`src/rtl/irq_ctrl_pkg.sv`:
```
// Shared constants and helpers for the 6502 interrupt controller.
// Register map, mode encodings and the priority-encoder helper live here.
package irq_ctrl_pkg;

    localparam int MAX_SRC = 16;

    localparam logic [2:0] OFF_PEND_L = 3'd0;
    localparam logic [2:0] OFF_PEND_H = 3'd1;
    localparam logic [2:0] OFF_EN_L   = 3'd2;
    localparam logic [2:0] OFF_EN_H   = 3'd3;
    localparam logic [2:0] OFF_MODE_L = 3'd4;
    localparam logic [2:0] OFF_MODE_H = 3'd5;
    localparam logic [2:0] OFF_VECTOR = 3'd6;
    localparam logic [2:0] OFF_CTRL   = 3'd7;

    localparam logic MODE_EDGE  = 1'b1;
    localparam logic MODE_LEVEL = 1'b0;

    localparam logic [7:0] VEC_NONE = 8'h80;

    localparam int CTRL_GIE_BIT = 0;
    localparam int CTRL_NMI_BIT = 7;

    typedef struct packed {
        logic       valid;
        logic [3:0] idx;
    } prio_t;

    // Mask of implemented source bits for a controller with n sources.
    function automatic logic [MAX_SRC-1:0] src_mask(input int n);
        logic [MAX_SRC-1:0] m;
        m = '0;
        for (int i = 0; i < MAX_SRC; i++) begin
            if (i < n) m[i] = 1'b1;
        end
        return m;
    endfunction

    // Lowest set bit wins; scanning downward lets the lowest index overwrite.
    function automatic prio_t lowest_set(input logic [MAX_SRC-1:0] v);
        prio_t r;
        r = '0;
        for (int i = MAX_SRC - 1; i >= 0; i--) begin
            if (v[i]) begin
                r.valid = 1'b1;
                r.idx   = i[3:0];
            end
        end
        return r;
    endfunction

endpackage

```
`src/rtl/irq_ctrl_sync_edge.sv`:
```
// Two-flop synchroniser with rising-edge detect for one asynchronous source.
// Module name is irq_sync_edge; one instance per interrupt input.
module irq_sync_edge (
    input  logic clk,
    input  logic res,
    input  logic d_i,
    output logic level_o,
    output logic rise_o
);

    logic       s1_q;
    logic       s2_q;
    logic       prev_q;
    logic [1:0] warm_q;

    // For the first two edges after reset the previous-value flop follows
    // stage 1, so it already agrees with stage 2 when detection starts and a
    // source that was high through reset is not mistaken for a new edge.
    always_ff @(posedge clk or negedge res) begin
        if (!res) begin
            s1_q   <= 1'b0;
            s2_q   <= 1'b0;
            prev_q <= 1'b0;
            warm_q <= 2'b00;
        end else begin
            // NOTE: sequential state uses non-blocking assignments so every flop
            // samples the pre-edge value of its neighbour, forming a true shift chain.
            s1_q   <= d_i;
            s2_q   <= s1_q;
            prev_q <= warm_q[1] ? s2_q : s1_q;
            warm_q <= {warm_q[0], 1'b1};
        end
    end

    assign level_o = s2_q;
    assign rise_o  = s2_q & ~prev_q;

endmodule

```
`src/rtl/irq_ctrl.sv`:
```
// Memory-mapped interrupt controller: up to 16 maskable sources plus NMI,
// edge/level latching, priority vector and registered active-low IRQ/NMI.
module irq_ctrl
    import irq_ctrl_pkg::*;
#(
    parameter int          N_SRC     = 8,
    parameter logic [15:0] BASE_ADDR = 16'hFE00
) (
    input  logic             clk,
    input  logic             res,
    input  logic [15:0]      add_bus,
    input  logic [7:0]       d_in,
    output logic [7:0]       d_out,
    input  logic             write_en,
    input  logic             rdy,
    output logic             sel,
    input  logic [N_SRC-1:0] src,
    input  logic             nmi_src,
    output logic             IRQ,
    output logic             NMI
);

    localparam logic [MAX_SRC-1:0] VALID = src_mask(N_SRC);

    logic [2:0]         off;
    logic               wr;
    logic               rd_ack;

    logic [MAX_SRC-1:0] en_q, en_d;
    logic [MAX_SRC-1:0] mode_q, mode_d;
    logic [MAX_SRC-1:0] pend_q, pend_d;
    logic               gie_q, gie_d;
    logic               nmi_pend_q, nmi_pend_d;
    logic               irq_n_q, nmi_n_q;

    logic [MAX_SRC-1:0] src_lvl;
    logic [MAX_SRC-1:0] src_rise;
    logic [MAX_SRC-1:0] clr;
    logic [MAX_SRC-1:0] pend_en;
    logic               nmi_lvl_unused;
    logic               nmi_rise;
    logic               nmi_clr;
    prio_t              prio;

    assign sel = (add_bus[15:3] == BASE_ADDR[15:3]);
    assign off = add_bus[2:0];
    assign wr  = sel & write_en;

    // Unimplemented source slots are tied off so they can never pend.
    for (genvar i = 0; i < MAX_SRC; i++) begin : g_src
        if (i < N_SRC) begin : g_on
            irq_sync_edge u_sync (
                .clk     (clk),
                .res     (res),
                .d_i     (src[i]),
                .level_o (src_lvl[i]),
                .rise_o  (src_rise[i])
            );
        end else begin : g_off
            assign src_lvl[i]  = 1'b0;
            assign src_rise[i] = 1'b0;
        end
    end

    irq_sync_edge u_nmi_sync (
        .clk     (clk),
        .res     (res),
        .d_i     (nmi_src),
        .level_o (nmi_lvl_unused),
        .rise_o  (nmi_rise)
    );

    assign pend_en = pend_q & en_q;
    assign prio    = lowest_set(pend_en);
    assign rd_ack  = sel & ~write_en & rdy & (off == OFF_VECTOR) & prio.valid;
    assign nmi_clr = wr & (off == OFF_CTRL) & d_in[CTRL_NMI_BIT];

    // Clear requests: write-1-to-clear on PEND plus the VECTOR read acknowledge.
    always_comb begin
        // NOTE: every combinational output gets a default before any branch,
        // otherwise an unassigned path would infer a latch.
        clr = '0;
        if (wr && off == OFF_PEND_L) clr[7:0]  = d_in;
        if (wr && off == OFF_PEND_H) clr[15:8] = d_in;
        if (rd_ack) clr[prio.idx] = 1'b1;
    end

    always_comb begin
        en_d   = en_q;
        mode_d = mode_q;
        gie_d  = gie_q;
        if (wr) begin
            case (off)
                OFF_EN_L:   en_d[7:0]    = d_in;
                OFF_EN_H:   en_d[15:8]   = d_in;
                OFF_MODE_L: mode_d[7:0]  = d_in;
                OFF_MODE_H: mode_d[15:8] = d_in;
                OFF_CTRL:   gie_d        = d_in[CTRL_GIE_BIT];
                default:    ;
            endcase
        end
        en_d   = en_d & VALID;
        mode_d = mode_d & VALID;
    end

    // A new edge is OR-ed in after the clear, so a same-edge set always wins.
    always_comb begin
        pend_d = '0;
        for (int i = 0; i < MAX_SRC; i++) begin
            if (mode_q[i] == MODE_LEVEL) begin
                pend_d[i] = src_lvl[i];
            end else if (mode_q[i] == MODE_EDGE) begin
                pend_d[i] = src_rise[i] | (pend_q[i] & ~clr[i]);
            end
        end
        pend_d = pend_d & VALID;
    end

    assign nmi_pend_d = nmi_rise | (nmi_pend_q & ~nmi_clr);

    always_ff @(posedge clk or negedge res) begin
        if (!res) begin
            en_q       <= '0;
            mode_q     <= '0;
            pend_q     <= '0;
            gie_q      <= 1'b0;
            nmi_pend_q <= 1'b0;
            irq_n_q    <= 1'b1;
            nmi_n_q    <= 1'b1;
        end else begin
            en_q       <= en_d;
            mode_q     <= mode_d;
            pend_q     <= pend_d;
            gie_q      <= gie_d;
            nmi_pend_q <= nmi_pend_d;
            irq_n_q    <= ~(gie_q & |pend_en);
            nmi_n_q    <= ~nmi_pend_q;
        end
    end

    assign IRQ = irq_n_q;
    assign NMI = nmi_n_q;

    always_comb begin
        d_out = '0;
        if (sel) begin
            case (off)
                OFF_PEND_L: d_out = pend_q[7:0];
                OFF_PEND_H: d_out = pend_q[15:8];
                OFF_EN_L:   d_out = en_q[7:0];
                OFF_EN_H:   d_out = en_q[15:8];
                OFF_MODE_L: d_out = mode_q[7:0];
                OFF_MODE_H: d_out = mode_q[15:8];
                OFF_VECTOR: d_out = prio.valid ? {4'b0000, prio.idx} : VEC_NONE;
                OFF_CTRL: begin
                    d_out[CTRL_NMI_BIT] = nmi_pend_q;
                    d_out[CTRL_GIE_BIT] = gie_q;
                end
                default:    d_out = '0;
            endcase
        end
    end

endmodule
```
`config.mk`:
```
export PLATFORM = asap7
export DESIGN_NAME = irq_ctrl
export DESIGN_NICKNAME = d
export VERILOG_FILES = /design/src/rtl/irq_ctrl_pkg.sv /design/src/rtl/irq_ctrl_sync_edge.sv /design/src/rtl/irq_ctrl.sv
export SDC_FILE = /design/constraint.sdc
export NUM_CORES = 1
export LEC_CHECK = 0
export ABC_AREA = 1
export BUFFER_PORTS_ARGS = -buffer_cell BUFx2_ASAP7_75t_R
export CORE_MARGIN = 1.2
export CORE_UTILIZATION = 26
export CORNER = WC
export CTS_CLUSTER_DIAMETER = 50
export DETAILED_ROUTE_END_ITERATION = 8
export SETUP_SLACK_MARGIN = 15.0
export SLEW_MARGIN = 10
export SYNTH_ARGS = -nofsm -noshare
export SYNTH_HDL_FRONTEND = slang
export SYNTH_HIERARCHICAL = 1
export SYNTH_MINIMUM_KEEP_SIZE = 0
export SYNTH_SLANG_ARGS = --single-unit
```
`constraint.sdc`:
```
# times in ps, capacitances in fF
create_clock -name clk -period 540 [get_ports clk]
set_input_delay 54 -clock clk [delete_from_list [all_inputs] [get_ports clk]]
set_output_delay 54 -clock clk [all_outputs]
set_load 1 [all_outputs]
```
==> flow_summary.json, run 1 <==
{
  "cts_htree_levels": 3,
  "antennaDiodeCount": 0,
  "grt_max_degree": 40,
  "setup-violations-final": 0,
  "tightest_slew_ps": 199,
  "status": "complete, no violations",
  "min_period_ps": 508,
  "cts_root_buf": "BUFx4",
  "path_delay_family": "simple AND/OR/NAND/NOR gates",
  "grt_pass1_wl_microns": 1550,
  "clock-sinks": 73,
  "ant_nets": 0,
  "clkTransAtPathRegs_ps": 32,
  "synth_cell_type_count": 28,
  "track_usage": 0.0426,
  "m4WireLength_microns": 83,
  "nets": 575,
  "globalRoutem4Util": 0.0200,
  "tns_ps": 0,
  "die_h_microns": 17.1,
  "rows": 53,
  "timing.critical_path.buf_inv": 2,
  "max_freq_mhz": 1970,
  "fin_hold_ws_ps": 5.68,
  "cts_buffer_depth": 2,
  "drv_cap": 0,
  "cts_buffers": 9,
  "die_w_microns": 17.1,
  "cp_slowest_stage_delay_ps": 97,
  "first_iter_violations": 42,
  "drc": 0,
  "synth_area_leaders": "DFFASRHQNx1, NAND2x2, NOR2x1, INVx1, AOI21x1",
  "busiest_layer": "M2",
  "syn_area_per_cell_sq_um": 0.147,
  "grt_overflow": 0,
  "viasPerCell": 5.27,
  "hold_viol": 0,
  "worstPathArrival_ps": 454,
  "leakage_nw": 637,
  "final_common_cell": "TIEHIx1",
  "gp_congestion": 0.535,
  "wl_m2_microns": 364,
  "yosys.area.top_type": "DFFASRHQNx1",
  "critPathCaptureType": "output pin",
  "ir_drop_mv": 1.16,
  "clk_latency_ps": 92,
  "fin_skew_ps": 5.78,
  "wl_microns": 960,
  "synth_seq_area_share": 0.495,
  "grt_setup_unrepaired": "false",
  "grt_pass1_vias": 3349,
  "p_per_area_mw_per_mm2": 3010,
  "cts_tree": "built",
  "portBuffers": 47,
  "synth_seq_cells": 73,
  "relSlewSlack": 0.377,
  "critPathSlowestCell": "DFFASRHQNx1",
  "grtUsagem2": 0.0880,
  "syn_inst": 380,
  "dr.pass1.iters": 4,
  "crit_required_ps": 486,
  "m3_usage": 0.0850,
  "ys_warn_count": 41,
  "num_vias": 3408,
  "coreArea_sq_um": 209,
  "drive_above_1_share": 0.351,
  "pin_count": 48,
  "dp_hpwl_microns": 747,
  "fin_crit_sh": 0.941,
  "critPathKind": "flop to output pin",
  "yosys.area.top_type_share": 0.495,
  "async_reset_ff_frac": 1.00,
  "initial_utilization": 0.268,
  "wl_per_cell_microns": 1.48,
  "hold_path_class": "input port to flop",
  "crit_chain": "INVx1 -> NAND2x1 -> NAND2x2 -> NOR2x2 -> AND2x2 -> AO21x1 -> OA21x2 -> BUFx2",
  "syn_area_sq_um": 56.0,
  "area_growth_pct": 23.8,
  "synth_flop_cell": "DFFASRHQNx1",
  "critPathLaunchType": "flop",
  "mostFrequentLayoutCells": "TIEHIx1, BUFx2, DFFASRHQNx1, INVx1, NOR2x1",
  "fillers": 997,
  "die-area_sq_um": 291,
  "wl_m3_microns": 471,
  "finalMaxSlewViolations": 0,
  "critPathMaxFanout": 4
}
-- worst reg2reg max path, stage delays in order, from the launching register on --
cell         delay, ps
DFFASRHQNx1         97
INVx1               27
NAND2x1             36
NAND2x2             39
NOR2x2              31
NAND2x2             29
NOR3x1              35
NAND2x1             33
NAND2x1             21
AOI21x1             19
-- logic make-up after synthesis --
logic type | count (synthesis) | synth area share
other | 10 | 0.00782
buffers and inverters | 90 | 0.0922
DFF | 73 | 0.495
and+or+nand+nor | 142 | 0.281
AOI/OAI and AO/OA | 65 | 0.124
-- final cells by class --
type	instances	area, sq um	area share
timing repair buffer	79	5.85	0.0844
tap	106	3.09	0.0446
clock buffer	14	1.49	0.0215
inverter	86	4.75	0.0686
multi-input combinational	207	22.9	0.330
tie	82	3.59	0.0518
sequential	73	27.7	0.399
-- Yosys cell counts (3+ instances only) --
| master | instances |
|---|---|
| AND2x2 | 5 |
| AND2x4 | 11 |
| AND3x1 | 6 |
| AO21x1 | 22 |
| AO22x1 | 4 |
| AOI21x1 | 21 |
| DFFASRHQNx1 | 73 |
| INVx1 | 58 |
| INVx2 | 9 |
| INVx4 | 19 |
| NAND2x1 | 26 |
| NAND2x2 | 33 |
| NAND3x1 | 3 |
| NOR2x1 | 48 |
| NOR3x1 | 3 |
| OA21x2 | 8 |
| OAI21x1 | 4 |
| OR3x1 | 3 |
| TIEHIx1 | 10 |
-- path summary, 6_finish.rpt --
check / start / to / slack (ps) / cells past startpoint
max: pend_q[1]$_DFF_PN0_ / d_out[7] / 32 / 8
min: d_in[0] / en_q[0]$_DFFE_PN0P_ / 6 / 3
max reg2reg: pend_q[1]$_DFF_PN0_ / pend_q[6]$_DFF_PN0_ / 145 / 9
min reg2reg: u_nmi_sync/warm_q[0]$_DFF_PN0_ / u_nmi_sync/warm_q[1]$_DFF_PN0_ / 64 / 1
max in group asynchronous: res / u_nmi_sync/level_o$_DFF_PN0_ / 391 / 3
min in group asynchronous: res / g_src[6].g_on.u_sync/warm_q[0]$_DFF_PN0_ / 12 / 2
-- where the power goes --
part	switching, mW	internal (mW)	total [mW]
Clock	0.0389	0.0373	0.0762
Sequential	0.00376	0.0974	0.101
Combinational	0.0180	0.0129	0.0314
Total	0.0607	0.148	0.209
-- metal layers --
| metal | up-vias | share of wire |
|---|---|---|
| M4 | 33 | 0.086 |
| M6 | 0 | 0 |
| M3 | 134 | 0.49 |
| M5 | 0 | 0.042 |
| M2 | 1877 | 0.38 |
| M1 | 1364 | - |
| M7 | - | 0 |
-- sequential cells by signal (all words and copies together), names as in the netlist --
name and count:
gie_q 1, en_q 8, nmi_pend_q 1, IRQ 1
g_src.g_on.u_sync/s1_q 8, u_nmi_sync/level_o 1, pend_q 8, g_src.g_on.u_sync/level_o 8
u_nmi_sync/s1_q 1, mode_q 8, u_nmi_sync/warm_q 2, g_src.g_on.u_sync/warm_q 16
g_src.g_on.u_sync/prev_q 8, NMI 1, u_nmi_sync/prev_q 1
-- repair_timing --
item / 4_1_cts / 5_1_grt
endpoints found under the setup margin: 1 / 4
hold endpoints to repair: 45 / 0
setup buffers: 7 / 5
resized for setup: 0 / 5
pin swaps: 0 / 4
hold buffers: 19 / 0
-- metrics by stage --
stage,setup WS [ps],instances,power [mW],utilization,area (sq um)
6_report,31.6,647,0.209,0.332,69.3
5_1_grt,12.0,647,0.217,0.332,69.3
4_1_cts,15.5,642,0.211,0.329,68.7
3_5_place_dp,108,602,0.132,0.313,65.3
3_3_place_gp,111,602,0.132,0.313,65.3
2_1_floorplan,151,452,0.124,-,59.1
Note: power is estimated with default switching activity, not from simulation.
==> run 2: changes to the inputs <==
--- a/config.mk
+++ b/config.mk
@@ -7,7 +7,7 @@
 export LEC_CHECK = 0
 export ABC_AREA = 1
 export BUFFER_PORTS_ARGS = -buffer_cell BUFx2_ASAP7_75t_R
-export CORE_MARGIN = 1.2
+export CORE_MARGIN = 2.5
 export CORE_UTILIZATION = 26
 export CORNER = WC
 export CTS_CLUSTER_DIAMETER = 50
==> flow_summary.json, run 2 (synthesized netlist as in run 1, its figures left out) <==
{
  "status": "complete, no violations",
  "critPathMaxFanout": 3,
  "tns_ps": 0,
  "ir_drop_mv": 0.925,
  "p_per_area_mw_per_mm2": 3200,
  "num_vias": 3467,
  "cts_root_buf": "BUFx4",
  "crit_chain": "NOR2x1 -> INVx1 -> NAND2x1 -> NOR2x2 -> AND2x2 -> AO21x1 -> OA21x2 -> BUFx2",
  "clock_power_share": 0.408,
  "grt_pass1_vias": 3336,
  "min_period_ps": 508,
  "die_h_microns": 19.7,
  "coreArea_sq_um": 209,
  "die-area_sq_um": 387,
  "pin_count": 48,
  "die_w_microns": 19.7,
  "total_power_mw": 0.224,
  "hold_path_class": "input port to asynchronous set/reset pin",
  "drv_cap": 0,
  "initial_utilization": 0.268,
  "rows": 53,
  "clk_latency_ps": 93,
  "gp_congestion": 0.537,
  "grt_setup_unrepaired": "true",
  "cts_tree": "built",
  "ant_nets": 0,
  "mostFrequentLayoutCells": "BUFx2, TIEHIx1, DFFASRHQNx1, INVx1, NOR2x1",
  "max_freq_mhz": 1970,
  "area_growth_pct": 25.2,
  "track_usage": 0.0340,
  "fin_skew_ps": 5.80,
  "dp.cells": 603,
  "clock-sinks": 73,
  "setup-violations-final": 0,
  "p_comb_frac": 0.140,
  "leakage_nw": 655,
  "critPathLaunchType": "flop",
  "cts_htree_levels": 3,
  "fin_area_sq_um": 70.0,
  "timing.critical_path.buf_inv": 2,
  "nets": 582,
  "place_ws_ps": 103,
  "worstPathArrival_ps": 454,
  "switching_power_mw": 0.0659,
  "dp_hpwl_microns": 813,
  "largest_reg_flops": 16,
  "crit_required_ps": 486,
  "relSlewSlack": 0.421,
  "power.internal_mw": 0.157,
  "cts_buffers": 9,
  "grt_pass1_wl_microns": 1670,
  "wl_microns": 1040,
  "critPathCaptureType": "output pin",
  "grt_overflow": 0,
  "critPathSlowestCell": "DFFASRHQNx1",
  "clkTransAtPathRegs_ps": 35,
  "cts_buffer_depth": 2,
  "final_common_cell": "BUFx2",
  "setup_slack_ps": 32.3,
  "placed_area_sq_um": 65.4,
  "critPathKind": "flop to output pin",
  "wl_per_cell_microns": 1.58,
  "seqPwrFrac": 0.452,
  "regMostFlops": "g_src.g_on.u_sync/warm_q",
  "tightest_slew_ps": 185,
  "drive_above_1_share": 0.356,
  "stdcell_count": 656,
  "antennaDiodeCount": 0,
  "hold_viol": 0,
  "first_iter_violations": 65,
  "netSwitchingFraction": 0.295,
  "finalMaxSlewViolations": 0,
  "fin_crit_sh": 0.940,
  "portBuffers": 47,
  "cp_slowest_stage_delay_ps": 102,
  "path_delay_family": "simple AND/OR/NAND/NOR gates",
  "viasPerCell": 5.29,
  "grt_max_degree": 38,
  "dr.pass1.iters": 4,
  "drc": 0
}
## run 2: changes by cell type in the layout (fill, tap and decap cells not counted), moves of 2 or more
cell	previous run	this run
BUFx10	0	2
BUFx2	80	84
INVx3	0	2
NOR2x1	45	47
NOR2x2	5	3
## run 2: power by group through the flow
stage	Combinational, mW	Sequential [mW]	Clock (mW)
global route	0.0335	0.101	0.0972
global placement	0.0278	0.104	0
finish	0.0314	0.101	0.0913
detailed placement	0.0282	0.104	0
CTS	0.0313	0.101	0.0933
floorplan	0.0199	0.104	0
## run 2: final timing paths
kind                                                           from                                       end  slack [ps]  depth (start not counted)
setup / recovery                                en_q[3]$_DFFE_PN0P_                                  d_out[7]          32                          8
hold / removal                                                  res  g_src[2].g_on.u_sync/warm_q[0]$_DFF_PN0_           3                          2
setup reg to reg                                pend_q[3]$_DFF_PN0_                       pend_q[4]$_DFF_PN0_         150                          9
hold reg to reg            g_src[0].g_on.u_sync/warm_q[0]$_DFF_PN0_  g_src[0].g_on.u_sync/warm_q[1]$_DFF_PN0_          63                          1
max in group asynchronous                                       res     g_src[7].g_on.u_sync/prev_q$_DFF_PN0_         381                          3
min in group clk                                            d_in[1]                       pend_q[1]$_DFF_PN0_           4                          4
## run 2: worst register-to-register path, stage by stage, from the launching register on
cell and delay (ps):
DFFASRHQNx1 103, NOR2x1 33, INVx1 29, NAND2x1 35
NOR2x2 29, NAND2x2 27, NOR3x1 34, NAND2x1 30
NAND2x1 20, AOI21x1 21
## run 2: routing by layer
layer | wire [microns] | track usage | vias up
M1 | - | - | 1380
M4 | 88 | 0.0169 | 30
M5 | 47 | 0.0129 | 0
M3 | 474 | 0.0628 | 128
M7 | 0 | 0 | -
M6 | 0 | 0 | 0
M2 | 425 | 0.0746 | 1929
## run 2: per-stage QoR
| stage | hold slack (ps) | utilization |
|---|---|---|
| floorplan | 11.2 | - |
| finish | 2.63 | 0.336 |
| CTS | 0.902 | 0.334 |
| detailed placement | 61.0 | 0.313 |
| global placement | 60.9 | 0.313 |
| global route | 0.406 | 0.336 |
## run 2: final cells by class
class / instances / area [sq um]
clock buffers: 13 / 1.68
clock inverters: 3 / 0.233
fillers: 979 / 139
inverters: 86 / 4.74
multi-input cells: 207 / 22.7
flip-flops and latches: 73 / 27.7
well taps: 106 / 3.09
tie cells: 82 / 3.59
repair buffers: 86 / 6.30
## run 2: repair_timing
item	CTS	global route
hold buffers	20	0
cloned	0	0
pin swaps	3	3
endpoints found under the hold margin	43	0
endpoints found under the setup margin	2	3
resized for setup	2	0
setup buffers	11	6
